--- src/rtl/rom_arb_pkg.sv ---
// rom_arb_pkg: state encoding and default widths shared by the rom_arbiter slice
package rom_arb_pkg;
  typedef enum logic {IDLE, WAIT} state_t;
  localparam int ADDR_W_DEF = 4;
  localparam int DATA_W_DEF = 4;
endpackage

--- src/rtl/rr_picker.sv ---
// rr_picker: combinational round-robin search, first set bit above ptr (wrapping)
module rr_picker #(
  parameter int NREQ = 4,
  parameter int IW   = $clog2(NREQ)
) (
  input  logic [NREQ-1:0] req,
  input  logic [IW-1:0]   ptr,
  output logic [NREQ-1:0] win_oh,
  output logic [IW-1:0]   win_idx,
  output logic            any
);
  logic [IW-1:0] idx;
  always_comb begin
    win_oh  = '0;
    win_idx = '0;
    any     = 1'b0;
    idx     = '0;
    for (int i = 1; i <= NREQ; i++) begin
      idx = IW'((int'(ptr) + i) % NREQ);
      if (!any && req[idx]) begin
        any          = 1'b1;
        win_oh[idx]  = 1'b1;
        win_idx      = idx;
      end
    end
  end
endmodule

--- src/rtl/rom_arbiter.sv ---
// rom_arbiter: round-robin sharing of one rom16x4 read port with fixed access wait
module rom_arbiter
  import rom_arb_pkg::*;
#(
  parameter int NREQ     = 4,
  parameter int ADDR_W   = ADDR_W_DEF,
  parameter int DATA_W   = DATA_W_DEF,
  parameter int WAIT_CYC = 1
) (
  input  logic                   clk,
  input  logic                   rst_n,
  input  logic [NREQ-1:0]        req,
  input  logic [NREQ*ADDR_W-1:0] addr_in,
  output logic [NREQ-1:0]        gnt,
  output logic [NREQ-1:0]        dvalid,
  output logic [DATA_W-1:0]      datos_out,
  output logic [ADDR_W-1:0]      rom_address,
  input  logic [DATA_W-1:0]      rom_datos,
  output logic                   busy
);
  localparam int IW = $clog2(NREQ);
  localparam int CW = WAIT_CYC > 1 ? $clog2(WAIT_CYC) : 1;
  if (WAIT_CYC < 1) begin : g_bad_wait
    $error("WAIT_CYC must be at least 1");
  end
  state_t              state_q, state_d;
  logic [CW-1:0]       cnt_q, cnt_d;
  logic [IW-1:0]       ptr_q, ptr_d, win_q, win_d;
  logic [NREQ-1:0]     gnt_q, gnt_d, dvalid_q, dvalid_d;
  logic [DATA_W-1:0]   datos_q, datos_d;
  logic [ADDR_W-1:0]   addr_q, addr_d;
  logic [ADDR_W-1:0]   addr_arr [NREQ];
  logic [NREQ-1:0]     pick_oh;
  logic [IW-1:0]       pick_idx;
  logic                pick_any;
  for (genvar g = 0; g < NREQ; g++) begin : g_addr
    assign addr_arr[g] = addr_in[g*ADDR_W +: ADDR_W];
  end
  // A requester in its dvalid cycle still holds req; mask it to avoid a re-grant
  rr_picker #(.NREQ(NREQ), .IW(IW)) u_pick (
    .req     (req & ~dvalid_q),
    .ptr     (ptr_q),
    .win_oh  (pick_oh),
    .win_idx (pick_idx),
    .any     (pick_any)
  );
  always_comb begin
    state_d  = state_q;
    cnt_d    = cnt_q;
    ptr_d    = ptr_q;
    win_d    = win_q;
    gnt_d    = '0;
    dvalid_d = '0;
    datos_d  = datos_q;
    addr_d   = addr_q;
    if (state_q == IDLE) begin
      if (pick_any) begin
        addr_d  = addr_arr[pick_idx];
        gnt_d   = pick_oh;
        win_d   = pick_idx;
        cnt_d   = CW'(WAIT_CYC - 1);
        state_d = WAIT;
      end
    end else if (cnt_q != '0) begin
      cnt_d = cnt_q - 1'b1;
    end else begin
      datos_d  = rom_datos;
      dvalid_d = NREQ'(1) << win_q;
      ptr_d    = win_q;
      state_d  = IDLE;
    end
  end
  always_ff @(posedge clk or negedge rst_n) begin
    if (!rst_n) begin
      state_q  <= IDLE;
      cnt_q    <= '0;
      ptr_q    <= IW'(NREQ - 1);
      win_q    <= '0;
      gnt_q    <= '0;
      dvalid_q <= '0;
      datos_q  <= '0;
      addr_q   <= '0;
    end else begin
      state_q  <= state_d;
      cnt_q    <= cnt_d;
      ptr_q    <= ptr_d;
      win_q    <= win_d;
      gnt_q    <= gnt_d;
      dvalid_q <= dvalid_d;
      datos_q  <= datos_d;
      addr_q   <= addr_d;
    end
  end
  assign gnt         = gnt_q;
  assign dvalid      = dvalid_q;
  assign datos_out   = datos_q;
  assign rom_address = addr_q;
  assign busy        = (state_q == WAIT);
endmodule
--- config.mk ---
export PLATFORM = asap7
export DESIGN_NAME = rom_arbiter
export DESIGN_NICKNAME = d
export VERILOG_FILES = /design/src/rtl/rom_arb_pkg.sv /design/src/rtl/rr_picker.sv /design/src/rtl/rom_arbiter.sv
export SDC_FILE = /design/constraint.sdc
export NUM_CORES = 1
export LEC_CHECK = 0
export ABC_AREA = 1
export BUFFER_PORTS_ARGS = -buffer_cell BUFx2_ASAP7_75t_R
export CAP_MARGIN = 20
export CORE_ASPECT_RATIO = 0.7
export CORE_MARGIN = 1.5
export CORE_UTILIZATION = 40
export CORNER = BC
export DETAILED_ROUTE_END_ITERATION = 10
export HOLD_SLACK_MARGIN = 15.0
export SYNTH_ARGS = -nofsm -noshare
export SYNTH_HDL_FRONTEND = slang
export SYNTH_SLANG_ARGS = --single-unit
--- constraint.sdc ---
# times in ps, capacitances in fF
create_clock -name clk -period 485 [get_ports clk]
set_input_delay 24.25 -clock clk [delete_from_list [all_inputs] [get_ports clk]]
set_output_delay 24.25 -clock clk [all_outputs]
set_load 2 [all_outputs]
==> qor.yml, run 1 <==
status:
  status: "finished clean"
layout:
  drive_above_1_share_pct: 40.1
  final_nets: 296
  finalNonFillerCells: 315
  antenna_cells: 0
  area_growth_pct: 27.0
sta:
  finClkSkew_ps: 2.59
  min_period_ps: 336
  fin_crit_sh_pct: 69.3
  slew_headroom_pct: 67.0
  worst_pin_slew_ps: 106
  rsz0062_at_grt: "false"
  drv_slew: 0
  max_freq_mhz: 2970
  timing.setup.tns_ps: 0
  setup_violations: 0
  hold_viol: 0
  finalHoldWorstSlack_ps: 16.2
synth:
  avgSynthCellArea_sq_um: 0.129
  yosysWarnings: 1
  yosysTopAreaCellShare_pct: 33.2
  netlist-cell-type-count: 30
  synthArstFlopShare_pct: 100
  yosys-top-cells-area: "DFFASRHQNx1 (33%), AOI21x1 (9.7%), NOR2x1 (7.7%)"
  synth_area_sq_um: 24.0
  ys.flop_type: "DFFASRHQNx1"
  synth_cells: 186
  yosysMostFrequentCell: "INVx1"
  ys_ff_latch: 21
  synth_common_cells: "INVx1 (30), DFFASRHQNx1 (21), NOR2x1 (21)"
  ys_seq_area_share_pct: 33.2
  synth_top_area_cell: "DFFASRHQNx1"
hold_path:
  min_path_cells: 4
  hold_start: "addr_in[11]"
  hold_path.class: "in2reg"
  holdPathEnd: "rom_address[3]$_DFFE_PN0P_"
route:
  m4_length_microns: 52
  vias_per_cell: 5.60
  routedWlPerCell_microns: 1.55
  m3_length_microns: 203
  wirelength_microns: 487
  detail-route-antenna-nets: 0
  dr.pass1.iters: 3
  drc: 0
  wl_m2_microns: 217
  vias: 1765
  top_layer: "M5"
  initialDrtViolationCount: 32
global_route:
  grt_util_all_layers_pct: 5.34
  gr-total-overflow: 0
  grt_pass1_vias: 1716
  grt_max_degree: 20
  grt_pass1_wl_microns: 807
cts:
  clk_path_buf_depth: 2
  cts_made_buffers: 3
  path_clk_slew_ps: 27
  htree_num_levels: 1
  clock-sinks: 21
  clock_latency_ps: 35
  cts_tree: "done"
  root_buffer: "BUFx2"
floorplanning:
  coreArea_sq_um: 57.3
  dieArea_sq_um: 116
  initial_core_util_pct: 41.8
  die_y_microns: 9.47
  die_w_microns: 12.2
  rows: 23
  io-pin-count: 43
run:
  cap_viol_max_count: 0
setup_path:
  reg2regPathDepth: 13
  criticalPathCategory: "reg2reg"
  crit_arrival_ps: 360
  worst_r2r_endpoint: "rom_address[1]$_DFFE_PN0P_"
  setup.worst_path.start_class: "flip-flop"
  cp_max_fo: 12
  crit_required_ps: 509
  r2r-start: "ptr_q[0]$_DFFE_PN1P_"
  r2r_slack_ps: 149
  setup.worst_path.end_class: "flip-flop"
placed_design:
  portBuffers: 42
  dp_hpwl_microns: 385
  dp.cells: 289
  gp_congestion: 0.543
area by class of cell:
class                      count  area [sq um]
fill                         336          26.9
multi-input combinational    124          13.4
sequential                    21          7.96
timing repair buffer          64          4.67
inverter                      35          1.66
tap                           46          1.34
tie                           21         0.919
clock buffer                   4         0.452
how the worst max path moves through the flow:
stage                               startpoint                          to  slack (ps)  cells past startpoint
after global routing      ptr_q[0]$_DFFE_PN1P_  rom_address[0]$_DFFE_PN0P_         138                     13
after global placement    ptr_q[0]$_DFFE_PN1P_  rom_address[0]$_DFFE_PN0P_         172                     12
final                     ptr_q[0]$_DFFE_PN1P_  rom_address[1]$_DFFE_PN0P_         149                     13
after floorplan           ptr_q[0]$_DFFE_PN1P_  rom_address[3]$_DFFE_PN0P_         235                     12
after detailed placement  ptr_q[0]$_DFFE_PN1P_  rom_address[0]$_DFFE_PN0P_         168                     11
after CTS                 ptr_q[0]$_DFFE_PN1P_  rom_address[1]$_DFFE_PN0P_         154                     13
sequential cells by signal (all words and copies together) (netlist names):
name         cells
gnt              4
dvalid           4
datos_out        4
busy             1
ptr_q            2
rom_address      4
win_q            2
cell usage in the layout (no fill, tap or decap), drive strengths merged:
cell type   n
BUF        68
INV        35
NOR2       22
DFFASRHQN  21
TIEHI      21
NAND2      21
AOI21      20
AO21       15
OAI21      10
AND2        7
AND3        6
OR2         6
NAND3       6
OA21        5
XOR2        1
XNOR2       1
AO221       1
AO32        1
AO22        1
NOR3        1
worst max-delay path, cell delays in order, from the launching register on:
cell and delay (ps):
DFFASRHQNx1 88, INVx3 35, AOI21x1 23, OAI21x1 13, NAND2x2 20, INVx2 14, AOI21x1 14, OAI21x1 27
NAND2x2 30, INVx4 9, NAND2x1 10, AOI21x1 9, AOI21x1 9, BUFx2 14
stage by stage:
stage / utilization [%] / setup WS (ps) / instance area, sq um
after floorplan: - / 235 / 24.8
after detailed placement: 49.5 / 168 / 28.4
after CTS: 53.1 / 154 / 30.4
after global routing: 53.1 / 138 / 30.4
final: 53.1 / 149 / 30.4
after global placement: 49.5 / 172 / 28.4
repair_timing:
action	4_1_cts	5_1_grt
gates resized for setup	0	0
hold buffers	22	0
setup buffers	0	0
hold endpoints to repair	29	0
logic make-up (layout without fill, tap and decap cells):
group,count (synthesis),count (layout),share of synthesized area (%)
AOI/OAI and AO/OA,53,53,24.1
xor gates and xnor gates,2,2,1.40
buffers and inverters,40,103,10.5
DFF,21,21,33.2
other,1,21,0.183
and+or+nand+nor,69,69,30.6
routing by layer:
metal,up-vias,global-route usage (%)
M5,0,0.984
M6,0,0
M3,96,9.50
M2,923,13.1
M1,729,-
M7,-,0
M4,17,2.47
Power of run 1 is left out: the tool's default activity adds up to more than one toggle a clock period on the data nets, which glitch-free logic cannot reach.
==> run 2: changes to the inputs <==
- PLACE_DENSITY: unset -> 0.66
- clock period: 485 -> 290 ps (I/O delays scaled with it)
==> run 2 against run 1 <==
Clock-buffer cell count unchanged. Fmax up 22%. First-iteration DRC count down 41%. Flip-flop and latch count unchanged. Wire length down 0.82%. Largest cell class unchanged. Die area unchanged. Via count up 6.0%. Non-clock buffer count up 22. Critical path depth down 1. Clock skew up 0.064 ps. Design area up 5.7%.
==> qor.yml, run 2 (synthesis gave the netlist of run 1 again) <==
route:
  initialDrtViolationCount: 19  # was 32
  vias_per_cell: 5.55  # was 5.60
  dr.pass1.iters: 2  # was 3
  routedWlPerCell_microns: 1.43  # was 1.55 microns
  drc: 0  # unchanged
  vias: 1871  # was 1765
  wirelength_microns: 483  # was 487 microns
  detail-route-antenna-nets: 0  # unchanged
sta:
  min_period_ps: 277  # was 336 ps
  max_freq_mhz: 3610  # was 2970 MHz
  finClkSkew_ps: 2.66  # was 2.59 ps
  drv_slew: 0  # unchanged
  timing.setup.tns_ps: 0  # unchanged
  fin_crit_sh_pct: 95.4  # was 69.3%
  setup_violations: 0  # unchanged
  worst_pin_slew_ps: 69.7  # was 106 ps
  hold_viol: 0  # unchanged
  fin_ws_ps: 13.4  # was 149 ps
  rsz0062_at_grt: "false"  # unchanged
  slew_headroom_pct: 78.2  # was 67.0%
setup_path:
  criticalPathCategory: "reg2reg"  # unchanged
  cp_max_fo: 12  # unchanged
  setup.worst_path.start_class: "flip-flop"  # unchanged
  crit_required_ps: 313  # was 509 ps
  setup.worst_path.end_class: "flip-flop"  # unchanged
  crit_arrival_ps: 300  # was 360 ps
layout:
  antenna_cells: 0  # unchanged
  drive_above_1_share_pct: 44.7  # was 40.1%
  area_growth_pct: 34.2  # was 27.0%
  final_nets: 318  # was 296
  layout_commonest_cell: "BUFx2"  # unchanged
  layout_common_cells: "BUFx2 (83), INVx1 (30), NOR2x1 (21), DFFASRHQNx1 (21), TIEHIx1 (21)"  # was BUFx2 (67), INVx1 (30), NOR2x1 (21), DFFASRHQNx1 (21), TIEHIx1 (21)
global_route:
  grt_pass1_vias: 1798  # was 1716
  grt_pass1_wl_microns: 801  # was 807 microns
  grt_max_degree: 22  # was 20
  gr-total-overflow: 0  # unchanged
  grt_util_all_layers_pct: 5.19  # was 5.34%
floorplanning:
  rows: 23  # unchanged
  die_y_microns: 9.47  # unchanged
  coreArea_sq_um: 57.3  # unchanged
  io-pin-count: 43  # unchanged
  dieArea_sq_um: 116  # unchanged
  die_w_microns: 12.2  # unchanged
  initial_core_util_pct: 41.8  # unchanged
cts:
  cts_made_buffers: 3  # unchanged
  clock_latency_ps: 35  # about the same
  clock-sinks: 21  # unchanged
  cts_tree: "done"  # unchanged
  clk_path_buf_depth: 2  # unchanged
  root_buffer: "BUFx2"  # unchanged
  htree_num_levels: 1  # unchanged
  path_clk_slew_ps: 27  # about the same
placed_design:
  portBuffers: 42  # unchanged
  dp_hpwl_microns: 385  # about the same
  gp_congestion: 0.526  # was 0.543
  pre_cts_ws_ps: 24.3  # was 168 ps
hold_path:
  hold_path.class: "in2reg"  # unchanged
run:
  cap_viol_max_count: 0  # unchanged
status:
  status: "finished clean"  # unchanged
run 2: cell type report:
| class | instances | area [sq um] |
|---|---|---|
| tap | 46 | 1.34 |
| clock buffer | 4 | 0.452 |
| fill | 317 | 25.2 |
| sequential | 21 | 7.96 |
| inverter | 35 | 1.66 |
| timing repair buffer | 86 | 6.39 |
| multi-input combinational | 124 | 13.4 |
| tie | 21 | 0.919 |
run 2: worst paths after layout:
kind | startpoint | to | slack (ps) | depth (start not counted)
worst max-delay path | ptr_q[0]$_DFFE_PN1P_ | rom_address[0]$_DFFE_PN0P_ | 13 | 12
worst min-delay path | addr_in[5] | rom_address[1]$_DFFE_PN0P_ | 16 | 6
worst max register to register | ptr_q[0]$_DFFE_PN1P_ | rom_address[0]$_DFFE_PN0P_ | 13 | 12
worst min register to register | win_q[1]$_DFFE_PN0P_ | dvalid[0]$_DFF_PN0_ | 48 | 1
max in group asynchronous | rst_n | ptr_q[0]$_DFFE_PN1P_ | 233 | 4
min in group asynchronous | rst_n | dvalid[3]$_DFF_PN0_ | 21 | 4
run 2: routing by layer:
metal  vias up  wire length [microns]  GRT usage [%]
M7           -                      0              0
M6           0                      0              0
M5           0                     16          0.838
M4          17                     64           2.58
M3         109                    200           9.07
M2         972                    202           12.8
M1         773                      -              -
run 2: what timing repair did:
item	in CTS	in global routing
hold endpoints to repair	29	0
setup buffers	0	2
endpoints found under the setup margin	0	4
resized for setup	0	1
hold buffers	38	0
run 2: critical path, stage by stage, from the launching register on:
cell	delay, ps
DFFASRHQNx1	45
BUFx4f	24
XOR2x2	35
OAI21x1	16
NAND2x2	18
NAND2x2	12
NOR2x2	17
NAND3x2	18
NAND2x2	24
OR2x2	21
NAND3x1	6
BUFx2	16
NAND2x2	8
run 2: stage by stage:
step | hold WS [ps] | util, % | area, sq um | cells
3_3_place_gp | 26.2 | 50.1 | 28.7 | 293
6_report | 16.1 | 56.1 | 32.1 | 337
3_5_place_dp | 26.9 | 50.1 | 28.7 | 293
2_1_floorplan | -11.3 | - | 24.8 | 206
5_1_grt | 15.7 | 56.1 | 32.1 | 337
4_1_cts | 15.0 | 55.7 | 31.9 | 335
Power of run 2 is left out for the same reason.
==> run 3: changes to the inputs <==
- ABC_AREA: 1 -> 0
- PLACE_DENSITY: 0.66 -> 0.68
==> run 3 against run 2 <==
First-iteration DRC count increased by 120%. Fmax increased by 7.7%. Sequential share of layout area increased by 5.4 points. Non-clock buffer count increased by 2. Area after synthesis decreased by 24%. Worst hold slack improved by 1.3 ps. Critical path type unchanged.
==> qor.yml, run 3 <==
global_route:
  grt_pass1_wl_microns: 690  # was 801 microns
  grt_util_all_layers_pct: 5.41  # was 5.19%
  grt_max_degree: 22  # unchanged
  grt_pass1_vias: 1493  # was 1798
  gr-total-overflow: 0  # unchanged
hold_path:
  hold_path.class: "in2reg"  # unchanged
sta:
  setup_violations: 0  # unchanged
  timing.setup.tns_ps: 0  # unchanged
  finClkSkew_ps: 2.84  # was 2.66 ps
  worst_pin_slew_ps: 69.1  # was 69.7 ps
  max_freq_mhz: 3890  # was 3610 MHz
  slew_headroom_pct: 78.4  # was 78.2%
  min_period_ps: 257  # was 277 ps
  hold_viol: 0  # unchanged
  fin_ws_ps: 33.2  # was 13.4 ps
  drv_slew: 0  # unchanged
  rsz0062_at_grt: "false"  # unchanged
  fin_crit_sh_pct: 88.6  # was 95.4%
layout:
  drive_above_1_share_pct: 51.3  # was 44.7%
  area_growth_pct: 45.5  # was 34.2%
  final_nets: 263  # was 318
  layout_commonest_cell: "BUFx2"  # unchanged
  layout_common_cells: "BUFx2 (90), INVx1 (21), DFFASRHQNx1 (21), TIEHIx1 (21), NAND2x1 (14)"  # was BUFx2 (83), INVx1 (30), NOR2x1 (21), DFFASRHQNx1 (21), TIEHIx1 (21)
  antenna_cells: 0  # unchanged
setup_path:
  setup.worst_path.start_class: "flip-flop"  # unchanged
  crit_chain: "INVx2 -> AO21x1 -> AO32x1 -> NOR2x2 -> AOI211x1 -> BUFx2 -> AOI221x1 -> BUFx2 -> BUFx2"  # was BUFx4f -> XOR2x2 -> OAI21x1 -> NAND2x2 -> NAND2x2 -> NOR2x2 -> NAND3x2 -> NAND2x2 -> OR2x2 -> NAND3x1 -> BUFx2 -> NAND2x2
  cp_max_fo: 8  # was 12
  path_delay_family: "compound AO/OA/AOI/OAI gates"  # was simple AND/OR/NAND/NOR gates
  crit_slowest_cell: "DFFASRHQNx1"  # unchanged
  cpMostUsedCell: "BUFx2"  # was NAND2x2
  crit_required_ps: 315  # was 313 ps
  setup.worst_path.end_class: "flip-flop"  # unchanged
  slowest_delay_ps: 67  # was 45 ps
  crit_arrival_ps: 281  # was 300 ps
  worst-path-buf-inv: 4  # was 2
  criticalPathCategory: "reg2reg"  # unchanged
floorplanning:
  die_y_microns: 8.63  # was 9.47 microns
  rows: 20  # was 23
  die_w_microns: 11.0  # was 12.2 microns
  coreArea_sq_um: 43.2  # was 57.3 sq um
  initial_core_util_pct: 42.0  # was 41.8%
  dieArea_sq_um: 95.3  # was 116 sq um
  io-pin-count: 43  # unchanged
run:
  cap_viol_max_count: 0  # unchanged
route:
  detail-route-antenna-nets: 0  # unchanged
  vias_per_cell: 5.84  # was 5.55
  wirelength_microns: 418  # was 483 microns
  routedWlPerCell_microns: 1.51  # was 1.43 microns
  drc: 0  # unchanged
  dr.pass1.iters: 2  # unchanged
  vias: 1611  # was 1871
  initialDrtViolationCount: 42  # was 19
synth:
  synth_common_cells: "DFFASRHQNx1 (21), INVx1 (21), NAND2x1 (14)"  # was INVx1 (30), DFFASRHQNx1 (21), NOR2x1 (21)
  ys.flop_type: "DFFASRHQNx1"  # unchanged
  synth_top_area_cell: "DFFASRHQNx1"  # unchanged
  ys_ff_latch: 21  # unchanged
  yosysWarnings: 1  # unchanged
  netlist-cell-type-count: 28  # was 30
  yosys-top-cells-area: "DFFASRHQNx1 (44%), NAND2x1 (6.8%), OA21x2 (5.6%)"  # was DFFASRHQNx1 (33%), AOI21x1 (9.7%), NOR2x1 (7.7%)
  synth_area_sq_um: 18.1  # was 24.0 sq um
  ys_seq_area_share_pct: 43.9  # was 33.2%
  avgSynthCellArea_sq_um: 0.140  # was 0.129 sq um
  synth_cells: 129  # was 186
  yosysTopAreaCellShare_pct: 43.9  # was 33.2%
  synthArstFlopShare_pct: 100  # unchanged
cts:
  path_clk_slew_ps: 29  # was 27 ps
  cts_made_buffers: 3  # unchanged
  clock-sinks: 21  # unchanged
  clock_latency_ps: 36  # was 35 ps
  root_buffer: "BUFx2"  # unchanged
  cts_tree: "done"  # unchanged
  clk_path_buf_depth: 2  # unchanged
  htree_num_levels: 1  # unchanged
  post-cts-setup-buffers: 0  # unchanged
power:
  swShare_pct: 42.0
  pwr-share-seq_pct: 29.8
  power.leakage_uw: 0.0122
  clockPowerShare_pct: 7.2
  combPwrFrac_pct: 62.9
  irDropWorstVdd_mv: 7.66
  power.density_nw_per_um2: 28100
  intPower_uw: 431
  switchingPower_uw: 312
  p_total_uw: 742
placed_design:
  pre_cts_ws_ps: 74.2  # was 24.3 ps
  portBuffers: 42  # unchanged
  dp_hpwl_microns: 309  # was 385 microns
  gp_congestion: 0.514  # was 0.526
status:
  status: "finished clean"  # unchanged
==> run 3: changes by cell type after synthesis, moves of 4 or more <==
cell      delta
OA21x2       +5
NOR2x1      -20
NAND3x1      -5
OR2x2        -4
OAI21x1      -9
AOI221x1     +4
AOI211x1     +4
NAND2x2     -10
AOI21x1     -15
INVx1        -9
AO21x2       -4
==> run 3: layer usage <==
layer / GRT usage [%] / wire length, microns / up-vias
M1: - / - / 624
M2: 11.2 / 143 / 829
M3: 11.3 / 212 / 115
M4: 1.80 / 32 / 43
M5: 1.99 / 30 / 0
M6: 0 / 0 / 0
M7: 0 / 0 / -
==> run 3: final timing paths <==
path / start / endpoint / slack [ps] / cells past startpoint
hold / removal: addr_in[15] / rom_address[3]$_DFFE_PN0P_ / 17 / 5
setup reg to reg: ptr_q[1]$_DFFE_PN1P_ / rom_address[0]$_DFFE_PN0P_ / 33 / 9
setup / recovery: ptr_q[1]$_DFFE_PN1P_ / rom_address[0]$_DFFE_PN0P_ / 33 / 9
min in group asynchronous: rst_n / win_q[1]$_DFFE_PN0P_ / 18 / 4
hold reg to reg: win_q[1]$_DFFE_PN0P_ / dvalid[0]$_DFF_PN0_ / 50 / 1
max in group asynchronous: rst_n / ptr_q[1]$_DFFE_PN1P_ / 237 / 4
==> run 3: worst register-to-register path, delay by kind of cell, from the launching register on <==
family          cells  stage delay [ps]
simple gates        1               27
flops               1               67
compound gates      4               87
buf+inv             4               64
==> run 3: what timing repair did <==
action | CTS | global route
hold buffers | 45 | 0
gates resized for setup | 0 | 0
endpoints found under the hold margin | 33 | 0
==> run 3: logic make-up after synthesis <==
logic type      synth area share (%)
simple gates                    18.8
other cells                    0.241
flops                           43.9
compound gates                  28.4
buf+inv                         8.61
==> run 3: per-stage QoR <==
step / std cells / hold slack (ps) / utilization (%) / area [sq um]
floorplan: 149 / -11.3 / - / 19.0
global placement: 227 / 25.9 / 52.8 / 22.8
detailed placement: 227 / 24.9 / 52.8 / 22.8
CTS: 276 / 16.7 / 61.1 / 26.4
global route: 276 / 17.6 / 61.1 / 26.4
finish: 276 / 17.4 / 61.1 / 26.4
==> run 3: power groups by stage <==
stage	registers [uW]	clock network, uW	logic, uW
3_5_place_dp	225	0	386
5_1_grt	225	56.9	488
6_report	221	53.8	467
3_3_place_gp	224	0	383
4_1_cts	221	55.5	466
2_1_floorplan	211	0	333
==> run 3: cell type report <==
type,count,area (sq um)
repair buffers,88,6.43
well taps,40,1.17
inverters,23,1.04
multi-input cells,79,8.56
tie cells,21,0.919
clock buffers,3,0.219
flip-flops and latches,21,7.96
clock inverters,1,0.0875
fillers,210,16.8
Power figures use the tool's default switching activity.
